## config.mk

```make
export PLATFORM = ihp-sg13g2
export DESIGN_NAME = dbte_lookup_arbiter
export DESIGN_NICKNAME = d
export VERILOG_FILES = /design/src/rtl/dbte_lookup_arbiter.sv
export SDC_FILE = /design/constraint.sdc
export NUM_CORES = 1
export LEC_CHECK = 0
export BUFFER_PORTS_ARGS = -buffer_cell sg13g2_buf_2
export CORE_MARGIN = 20
export CORE_UTILIZATION = 30
export CTS_BUF_LIST = sg13g2_buf_8 sg13g2_buf_16
export DETAILED_ROUTE_END_ITERATION = 10
export RECOVER_POWER = 100
export SYNTH_ARGS = -nofsm -noshare
export SYNTH_HDL_FRONTEND = slang
export SYNTH_SLANG_ARGS = --single-unit
```

## constraint.sdc

```tcl
create_clock -name clock -period 1.6 [get_ports clock]
set_input_delay 0.48 -clock clock [delete_from_list [all_inputs] [get_ports clock]]
set_output_delay 0.48 -clock clock [all_outputs]
set_load 0.1 [all_outputs]
```

## src/rtl/dbte_lookup_arbiter.sv

```systemverilog
// ============================================================================
// Module  : dbte_lookup_arbiter
// Brief   : Round-robin arbiter sharing one single-beat DBTE AXI read master
//           between NUM_REQ lookup requesters. Optional R-wait timeout with
//           drain of the late beat is enabled by DBTE_LOOKUP_TIMEOUT_EN.
// Revision: 1.0 - initial release
// ============================================================================
`default_nettype none

module dbte_lookup_arbiter #(
  parameter int NUM_REQ        = 2,
  parameter int ADDR_W         = 48,
  parameter int DATA_W         = 128,
  parameter int TIMEOUT_CYCLES = 1024
) (
  input  logic                      clock,
  input  logic                      reset,
  input  logic [NUM_REQ-1:0]        req_valid,
  input  logic [NUM_REQ*ADDR_W-1:0] req_addr,
  output logic [NUM_REQ-1:0]        req_ready,
  output logic [NUM_REQ-1:0]        resp_valid,
  output logic [DATA_W-1:0]         resp_data,
  output logic                      resp_err,
  input  logic [NUM_REQ-1:0]        resp_ready,
  output logic [ADDR_W-1:0]         m_axi_dbte_araddr,
  output logic [7:0]                m_axi_dbte_arlen,
  output logic [2:0]                m_axi_dbte_arsize,
  output logic [1:0]                m_axi_dbte_arburst,
  output logic                      m_axi_dbte_arvalid,
  input  logic                      m_axi_dbte_arready,
  input  logic [DATA_W-1:0]         m_axi_dbte_rdata,
  input  logic [1:0]                m_axi_dbte_rresp,
  input  logic                      m_axi_dbte_rlast,
  input  logic                      m_axi_dbte_rvalid,
  output logic                      m_axi_dbte_rready,
  output logic                      timeout_irq
);

  localparam int               IDX_W          = (NUM_REQ > 2) ? 2 : 1;
  localparam logic [IDX_W-1:0] c_last_idx     = IDX_W'(NUM_REQ - 1);
  localparam logic [15:0]      c_timeout_last = 16'(TIMEOUT_CYCLES - 1);

  typedef enum logic [2:0] {
    ST_IDLE  = 3'd0,
    ST_AR    = 3'd1,
    ST_RWAIT = 3'd2,
    ST_RESP  = 3'd3,
    ST_DRAIN = 3'd4
  } state_t;

  state_t              r_state;
  logic [IDX_W-1:0]    r_rr_ptr;
  logic [IDX_W-1:0]    r_grant;
  logic [ADDR_W-1:0]   r_araddr;
  logic                r_arvalid;
  logic                r_rready;
  logic [NUM_REQ-1:0]  r_resp_valid;
  logic [DATA_W-1:0]   r_resp_data;
  logic                r_resp_err;

`ifdef DBTE_LOOKUP_TIMEOUT_EN
  logic [15:0]         r_timeout_cnt;
  logic                r_timed_out;
  logic                r_timeout_irq;
`endif

  logic [ADDR_W-1:0]   w_addr_arr [NUM_REQ];
  logic                w_grant_found;
  logic [IDX_W-1:0]    w_grant_idx;
  logic [IDX_W-1:0]    w_rr_next;
  logic [NUM_REQ-1:0]  w_grant_onehot;
  logic [NUM_REQ-1:0]  w_held_onehot;
  logic                w_unused;

  genvar gi;
  generate
    for (gi = 0; gi < NUM_REQ; gi++) begin : g_addr
      assign w_addr_arr[gi] = req_addr[gi*ADDR_W +: ADDR_W];
    end
  endgenerate

  // First requester at or above rr_ptr, wrapping past the top index.
  always_comb begin
    int j;
    j             = 0;
    w_grant_found = 1'b0;
    w_grant_idx   = '0;
    for (int k = 0; k < NUM_REQ; k++) begin
      j = int'(r_rr_ptr) + k;
      if (j >= NUM_REQ) j = j - NUM_REQ;
      if (!w_grant_found && req_valid[j[IDX_W-1:0]]) begin
        w_grant_found = 1'b1;
        w_grant_idx   = j[IDX_W-1:0];
      end
    end
  end

  assign w_rr_next      = (w_grant_idx == c_last_idx) ? '0 : w_grant_idx + 1'b1;
  assign w_grant_onehot = {{(NUM_REQ-1){1'b0}}, 1'b1} << w_grant_idx;
  assign w_held_onehot  = {{(NUM_REQ-1){1'b0}}, 1'b1} << r_grant;

  // Acceptance is combinational so the address is captured in the grant cycle.
  assign req_ready = (r_state == ST_IDLE && !reset && w_grant_found) ? w_grant_onehot : '0;

  always_ff @(posedge clock) begin
    if (reset) begin
      r_state      <= ST_IDLE;
      r_rr_ptr     <= '0;
      r_grant      <= '0;
      r_araddr     <= '0;
      r_arvalid    <= 1'b0;
      r_rready     <= 1'b0;
      r_resp_valid <= '0;
      r_resp_data  <= '0;
      r_resp_err   <= 1'b0;
`ifdef DBTE_LOOKUP_TIMEOUT_EN
      r_timeout_cnt <= '0;
      r_timed_out   <= 1'b0;
      r_timeout_irq <= 1'b0;
`endif
    end else begin
      case (r_state)
        ST_IDLE: begin
          if (w_grant_found) begin
            r_grant   <= w_grant_idx;
            r_araddr  <= w_addr_arr[w_grant_idx];
            r_rr_ptr  <= w_rr_next;
            r_arvalid <= 1'b1;
            r_state   <= ST_AR;
          end
        end
        ST_AR: begin
          if (m_axi_dbte_arready) begin
            r_arvalid <= 1'b0;
            r_rready  <= 1'b1;
            r_state   <= ST_RWAIT;
`ifdef DBTE_LOOKUP_TIMEOUT_EN
            r_timeout_cnt <= '0;
`endif
          end
        end
        ST_RWAIT: begin
          if (m_axi_dbte_rvalid) begin
            r_rready     <= 1'b0;
            r_resp_data  <= m_axi_dbte_rdata;
            r_resp_err   <= (m_axi_dbte_rresp != 2'b00);
            r_resp_valid <= w_held_onehot;
            r_state      <= ST_RESP;
          end
`ifdef DBTE_LOOKUP_TIMEOUT_EN
          else if (r_timeout_cnt == c_timeout_last) begin
            // Slave never answered: fail the lookup, drain the beat later.
            r_rready      <= 1'b0;
            r_resp_data   <= '0;
            r_resp_err    <= 1'b1;
            r_resp_valid  <= w_held_onehot;
            r_timed_out   <= 1'b1;
            r_timeout_irq <= 1'b1;
            r_state       <= ST_RESP;
          end else begin
            r_timeout_cnt <= r_timeout_cnt + 16'd1;
          end
`endif
        end
        ST_RESP: begin
          if (resp_ready[r_grant]) begin
            r_resp_valid <= '0;
`ifdef DBTE_LOOKUP_TIMEOUT_EN
            if (r_timed_out) begin
              r_timed_out <= 1'b0;
              r_rready    <= 1'b1;
              r_state     <= ST_DRAIN;
            end else begin
              r_state <= ST_IDLE;
            end
`else
            r_state <= ST_IDLE;
`endif
          end
        end
`ifdef DBTE_LOOKUP_TIMEOUT_EN
        ST_DRAIN: begin
          if (m_axi_dbte_rvalid) begin
            r_rready <= 1'b0;
            r_state  <= ST_IDLE;
          end
        end
`endif
        default: begin
          r_state <= ST_IDLE;
        end
      endcase
    end
  end

  assign resp_valid         = r_resp_valid;
  assign resp_data          = r_resp_data;
  assign resp_err           = r_resp_err;
  assign m_axi_dbte_araddr  = r_araddr;
  assign m_axi_dbte_arlen   = 8'd0;
  assign m_axi_dbte_arsize  = 3'b100;
  assign m_axi_dbte_arburst = 2'b01;
  assign m_axi_dbte_arvalid = r_arvalid;
  assign m_axi_dbte_rready  = r_rready;

`ifdef DBTE_LOOKUP_TIMEOUT_EN
  assign timeout_irq = r_timeout_irq;
`else
  assign timeout_irq = 1'b0;
`endif

  // Single-beat reads make rlast redundant.
  assign w_unused = &{1'b0, m_axi_dbte_rlast, c_timeout_last};

endmodule

`default_nettype wire
```

==> qor.yml, run 1 <==
cp.required_ns: 1.12
cts.path.max_buffers: 3
status: "finished, violations left"
synth_seq_cells: 185
cp_slowest_stage_delay_ns: 0.18
setup_slack_ns: 0.0723
crit_path_cell_trace: "or2_1, nor4_2, buf_2, buf_16"
initial_core_util_pct: 30.8
hold_class: "in2reg"
power_density_nw_per_um2: 587
ys.flop_type: "dfrbpq_1"
ys_types: 23
vias_per_cell: 4.92
ir_drop_uv: 10900
worst_slew_pin_slew_ns: 0.282
grt_max_degree: 17
wl_um: 42600
drc_errors: 0
metal4WireLength_um: 461
fin_crit_sh_pct: 95.5
path_max_fanout: 3
syn_to_final_growth_pct: 48.5
worstSetupPathType: "reg2out"
grt_setup_unrepaired: "true"
cts_tree: "built"
drv_fanout: 1
cts_made_buffers: 49
critPathLaunchType: "register"
cpMaxStageDelayCell: "dfrbpq_2"
synth_area_leader_cell: "dfrbpq_1"
metal2Wirelength_um: 20800
dp_hpwl_um: 35500
syn_inst: 841
grt_usage_pct: 8.03
wl_metal3_um: 21200
ys_top_cells_by_area: "dfrbpq_1, nand2_1, a21oi_1, a22oi_1, buf_1"
holdCritStartpoint: "req_addr[51]"
antenna_found_initial: 0
root_buffer: "buf_8"
routedWlPerCell_um: 27.5
pre_cts_slack_ns: -0.0145
critPathTopFamily: "simple AND/OR/NAND/NOR gates"
rr_startpoint: "r_state[0]"
cts_sinks: 185
drv_cap: 0
drtIter0Drc: 349
dieArea_um2: 67800
antenna_left: 0
finalNetCount: 1776
yosysWarnings: 1
num_rows: 57
slew_violations: 0
clk_latency_ns: 0.37
syn_avg_cell_area_um2: 17.3
die_h_um: 260
p_leak_nw: 1720
die_w_um: 260
finalHoldViolations: 0
ios: 432
worstSetupEndpointType: "primary output"
seq_area_frac_synth_pct: 62.2
setup_viol: 0
place_congestion: 0.645
port_buffers: 416
relSlewSlack_pct: 88.8
vias: 7606
n_tap_cell: 0
violations: "max-fanout violations"
timing.fmax_mhz: 655
grt_pass1_wl_um: 61500
clk_pin_slew_ns: 0.03
drive_gt1_share_pct: 31.8
ys_top_cells_by_count: "nand2_1, dfrbpq_1, a21oi_1"
crit_path_start: "r_state[1]"
grt_pass1_vias: 8165
grt_overflow: 0
finClkSkew_ns: 0.00649
cp_data_arrival_time_ns: 1.05
drt-pass1-iter-count: 4
n_antenna_cell: 0
path_buf_inv: 2
htree_num_levels: 5
yosysMostFrequentCell: "nand2_1"
syn_area_um2: 14600
synth_top_area_share_pct: 62.2
tns_ns: 0
fin_crit_ns: 1.53
core-area_um2: 47400
==> state kept, by name (all words and copies together), names as in the netlist <==
name / flops
m_axi_dbte_arvalid: 1
resp_valid: 2
m_axi_dbte_araddr: 48
r_rr_ptr: 1
r_state: 2
resp_data: 128
r_grant: 1
m_axi_dbte_rready: 1
resp_err: 1
==> metal layers <==
layer / track usage [%] / part of all wire, % / vias up
Metal5: 0 / 0.16 / -
Metal4: 0 / 1.1 / 2
Metal3: 14.5 / 50 / 51
Metal2: 17.8 / 49 / 3438
Metal1: - / - / 4115
==> stage by stage <==
step	power [W]	area, um^2	hold WS [ns]	util [%]	instances
after CTS	0.0128	21700	0.240	45.7	1545
after global placement	0.00824	20100	0.285	42.4	1485
final	0.0127	21700	0.273	45.7	1546
after floorplan	0.00776	16000	0.299	-	1038
after detailed placement	0.00826	20100	0.288	42.4	1485
after global routing	0.0131	21700	0.240	45.7	1546
==> cells by family (layout without fill, tap and decap cells) <==
| kind of cell | count (synthesis) | after routing | synth area share [%] |
|---|---|---|---|
| mux | 2 | 2 | 0.386 |
| compound gates | 208 | 208 | 13.6 |
| simple gates | 360 | 360 | 18.3 |
| other cells | 2 | 199 | 0.0996 |
| flops | 185 | 185 | 62.2 |
| buf+inv | 84 | 592 | 5.45 |
==> final timing paths <==
kind         depth (start not counted)  slack, ns              endpoint
min                                  3       0.27  m_axi_dbte_araddr[3]
min reg2reg                          2       0.29         resp_data[33]
max                                  4       0.07          req_ready[1]
max reg2reg                          7       0.32        resp_data[113]
==> what timing repair did <==
action	in CTS	in global routing
pin swaps	3	2
endpoints found under the hold margin	0	0
endpoints found under the setup margin	2	1
resized for setup	0	1
setup buffers	4	1
hold buffers	0	0
==> power by group <==
group	internal [W]	total, W	switching, W
clock	0.00298	0.00450	0.00151
sequential	0.00654	0.00661	0.0000721
combinational	0.000418	0.00160	0.00118
total	0.00993	0.0127	0.00277
==> worst reg2reg max path, stage by stage, from the launching register on <==
cell and delay, ns:
dfrbpq_1 0.17, buf_1 0.12, nor2b_1 0.13, and2_1 0.20, buf_1 0.20, buf_1 0.18, nand2_1 0.09, a21oi_1 0.07
==> final cells by class <==
type | instances | area, um^2
multi-input combinational | 570 | 4710
clock inverter | 7 | 38.1
fill | 2932 | 25700
sequential | 185 | 9060
timing repair buffer | 531 | 4860
inverter | 5 | 27.2
clock buffer | 49 | 1500
tie | 199 | 1440
==> cells in the final DEF, fill, tap and decap left out, drive strengths merged <==
master  instances
nor2b           2
nand2b          2
mux4            1
tielo          12
nand2         337
o21ai           5
buf           580
dfrbpq        185
and2            2
nor4            2
and3            1
a21oi         153
nor2            6
nor3            5
mux2            1
inv            12
a21o            2
tiehi         187
a22oi          48
or2             3
No activity file was read; power rests on OpenSTA's default activity.
==> run 2: changes to the inputs <==
--- a/config.mk
+++ b/config.mk
@@ -5,6 +5,7 @@
 export SDC_FILE = /design/constraint.sdc
 export NUM_CORES = 1
 export LEC_CHECK = 0
+export ABC_AREA = 1
 export BUFFER_PORTS_ARGS = -buffer_cell sg13g2_buf_2
 export CORE_MARGIN = 20
 export CORE_UTILIZATION = 30
==> run 2 against run 1 <==
Against the previous run:
- the run still ends with max-fanout violations unresolved
- setup slack got worse by 0.039 ns
- final cell count rose by 9.1%
- total power is 15% higher
- clock skew increased by 0.0016 ns
==> qor.yml, run 2 <==
htree_num_levels: 5  # unchanged
clk_pin_slew_ns: 0.03  # about the same
cts_sinks: 185  # unchanged
drtIter0Drc: 316  # was 349
ys_top_cells_by_count: "dfrbpq_1, a21oi_1, inv_1"  # was nand2_1, dfrbpq_1, a21oi_1
n_tap_cell: 0  # unchanged
placed_cell_area_um2: 21200  # was 20,100 um^2
clk_latency_ns: 0.37  # about the same
dp_cells: 1620  # was 1,485
fin_crit_sh_pct: 97.9  # was 95.5%
dp_hpwl_um: 37100  # was 35,500 um
slew_violations: 0  # unchanged
timing.fmax_mhz: 638  # was 655 MHz
yosysWarnings: 1  # unchanged
worstSetupEndpointType: "primary output"  # unchanged
n_antenna_cell: 0  # unchanged
cts_hold_buf: 0  # unchanged
seq_area_frac_synth_pct: 58.6  # was 62.2%
synth_area_leader_cell: "dfrbpq_1"  # unchanged
largest_reg_flops: 128  # unchanged
worst_slew_pin_slew_ns: 0.244  # was 0.282 ns
status: "finished, violations left"  # unchanged
grt_pass1_vias: 8730  # was 8,165
finalHoldViolations: 0  # unchanged
routedWlPerCell_um: 26.4  # was 27.5 um
p_leak_nw: 1860  # was 1720 nW
path_max_fanout: 3  # unchanged
finClkSkew_ns: 0.00811  # was 0.00649 ns
cp_data_arrival_time_ns: 1.09  # was 1.05 ns
power_density_nw_per_um2: 640  # was 587 nW/um^2
root_buffer: "buf_8"  # unchanged
synth_top_area_share_pct: 58.6  # was 62.2%
die_w_um: 267  # was 260 um
syn_avg_cell_area_um2: 16.2  # was 17.3 um^2
num_rows: 59  # was 57
syn_area_um2: 15500  # was 14,600 um^2
cts.path.max_buffers: 3  # unchanged
cp.required_ns: 1.12  # about the same
final_cell_mix: "buf_2, tiehi, dfrbpq_1, inv_1, a21oi_1"  # was buf_2, nand2_1, tiehi, dfrbpq_1, a21oi_1
yosysMostFrequentCell: "dfrbpq_1"  # was nand2_1
setup_viol: 0  # unchanged
grt_usage_pct: 8.06  # was 8.03%
drv_fanout: 1  # unchanged
violations: "max-fanout violations"  # unchanged
worstSetupPathType: "reg2out"  # unchanged
grt_overflow: 0  # unchanged
core-area_um2: 50500  # was 47,400 um^2
antenna_found_initial: 0  # unchanged
hold_class: "in2reg"  # unchanged
fin_crit_ns: 1.57  # was 1.53 ns
synth_seq_cells: 185  # unchanged
syn_to_final_growth_pct: 47.6  # was 48.5%
initial_core_util_pct: 30.6  # was 30.8%
syn_inst: 955  # was 841
place_congestion: 0.640  # was 0.645
critPathLaunchType: "register"  # unchanged
ys.flop_type: "dfrbpq_1"  # unchanged
ys_types: 22  # was 23
wl_um: 44500  # was 42,600 um
grt_pass1_wl_um: 65400  # was 61,500 um
ys_top_cells_by_area: "dfrbpq_1, a21oi_1, o21ai_1, nand3_1, inv_1"  # was dfrbpq_1, nand2_1, a21oi_1, a22oi_1, buf_1
vias: 8304  # was 7,606
dieArea_um2: 71300  # was 67,800 um^2
layout_commonest_cell: "buf_2"  # unchanged
cts_made_buffers: 49  # unchanged
finalInstanceArea_um2: 22800  # was 21,700 um^2
antenna_left: 0  # unchanged
drive_gt1_share_pct: 32.2  # was 31.8%
vias_per_cell: 4.93  # was 4.92
relSlewSlack_pct: 90.3  # was 88.8%
drt-pass1-iter-count: 4  # unchanged
finalNetCount: 1916  # was 1,776
grt_setup_unrepaired: "true"  # unchanged
drc_errors: 0  # unchanged
cts_tree: "built"  # unchanged
grt_max_degree: 17  # unchanged
drv_cap: 0  # unchanged
port_buffers: 416  # unchanged
ir_drop_uv: 9460  # was 10,900 uV
die_h_um: 267  # was 260 um
ios: 432  # unchanged
instances_no_fill: 1686  # was 1,546
-- run 2: cell types whose count changed in the layout (fill, tap and decap cells not counted), sizes merged, moves of 2 or more --
| cell | previous run | this run |
|---|---|---|
| inv | 12 | 148 |
| nand2b | 2 | 0 |
| nand2 | 337 | 89 |
| nor4 | 2 | 0 |
| nor3 | 5 | 2 |
| buf | 580 | 613 |
| o21ai | 5 | 129 |
| a21oi | 153 | 140 |
| a22oi | 48 | 0 |
| nor2b | 2 | 17 |
| nor2 | 6 | 39 |
| nand3 | 0 | 123 |
| or2 | 3 | 0 |
-- run 2: area by class of cell --
cell class	instances	area, um^2
Fill cell	3098	27700
Sequential cell	185	9070
Timing Repair Buffer	564	5210
Multi-Input combinational cell	541	4780
Clock buffer	49	1500
Tie cell	199	1440
Inverter	141	771
Clock inverter	7	38.1
-- run 2: worst paths after layout --
path                              from                    end  slack, ns  cells past startpoint
hold reg to reg               r_rr_ptr               r_rr_ptr       0.30                      2
setup / recovery            r_state[1]           req_ready[0]       0.03                      6
setup reg to reg            r_state[1]  m_axi_dbte_araddr[15]       0.16                     14
hold / removal    m_axi_dbte_rdata[23]          resp_data[23]       0.27                      3
-- run 2: worst max-delay path, cell delays in order, from the launching register on --
cell and delay [ns]:
dfrbpq_2 0.18, nor2_2 0.08, inv_2 0.04, nor2_2 0.06, nand2_2 0.07, nor2_2 0.15
buf_16 0.13
-- run 2: stage by stage --
step / power, W / setup WS [ns] / hold slack [ns] / util [%] / TNS (ns)
after floorplan: 0.00924 / -0.0932 / 0.279 / - / -0.0932
after global placement: 0.0101 / 0.0286 / 0.278 / 41.9 / 0
after detailed placement: 0.0101 / -0.0650 / 0.294 / 41.9 / -0.347
after CTS: 0.0147 / -0.0191 / 0.237 / 45.1 / -0.0296
after global routing: 0.0151 / -0.0504 / 0.233 / 45.2 / -0.0705
final: 0.0146 / 0.0338 / 0.272 / 45.2 / 0
-- run 2: where the power goes --
group / internal (W) / switching [W] / total [W]
sequential: 0.00686 / 0.000148 / 0.00700
combinational: 0.000748 / 0.00233 / 0.00308
clock: 0.00298 / 0.00154 / 0.00453
-- run 2: kinds of logic (layout without fill, tap and decap cells) --
| group | Yosys count | count (layout) | synth area share [%] |
|---|---|---|---|
| AOI/OAI and AO/OA | 270 | 270 | 15.9 |
| other | 2 | 199 | 0.0939 |
| buffers and inverters | 227 | 761 | 10.5 |
| DFF | 185 | 185 | 58.6 |
| and+or+nand+nor | 271 | 271 | 14.9 |
-- run 2: layer usage --
metal,part of all wire (%),wire [um],track usage (%),up-vias
Metal5,0,0,0,-
Metal4,1.6,709,0.0541,0
Metal3,50,22100,14.4,105
Metal2,49,21700,18.1,3700
Metal1,-,-,-,4499
-- run 2: repair_timing --
item	in CTS	in global routing
pin swaps	3	4
setup endpoints to repair	2	17
resized for setup	2	8
setup buffers	10	1
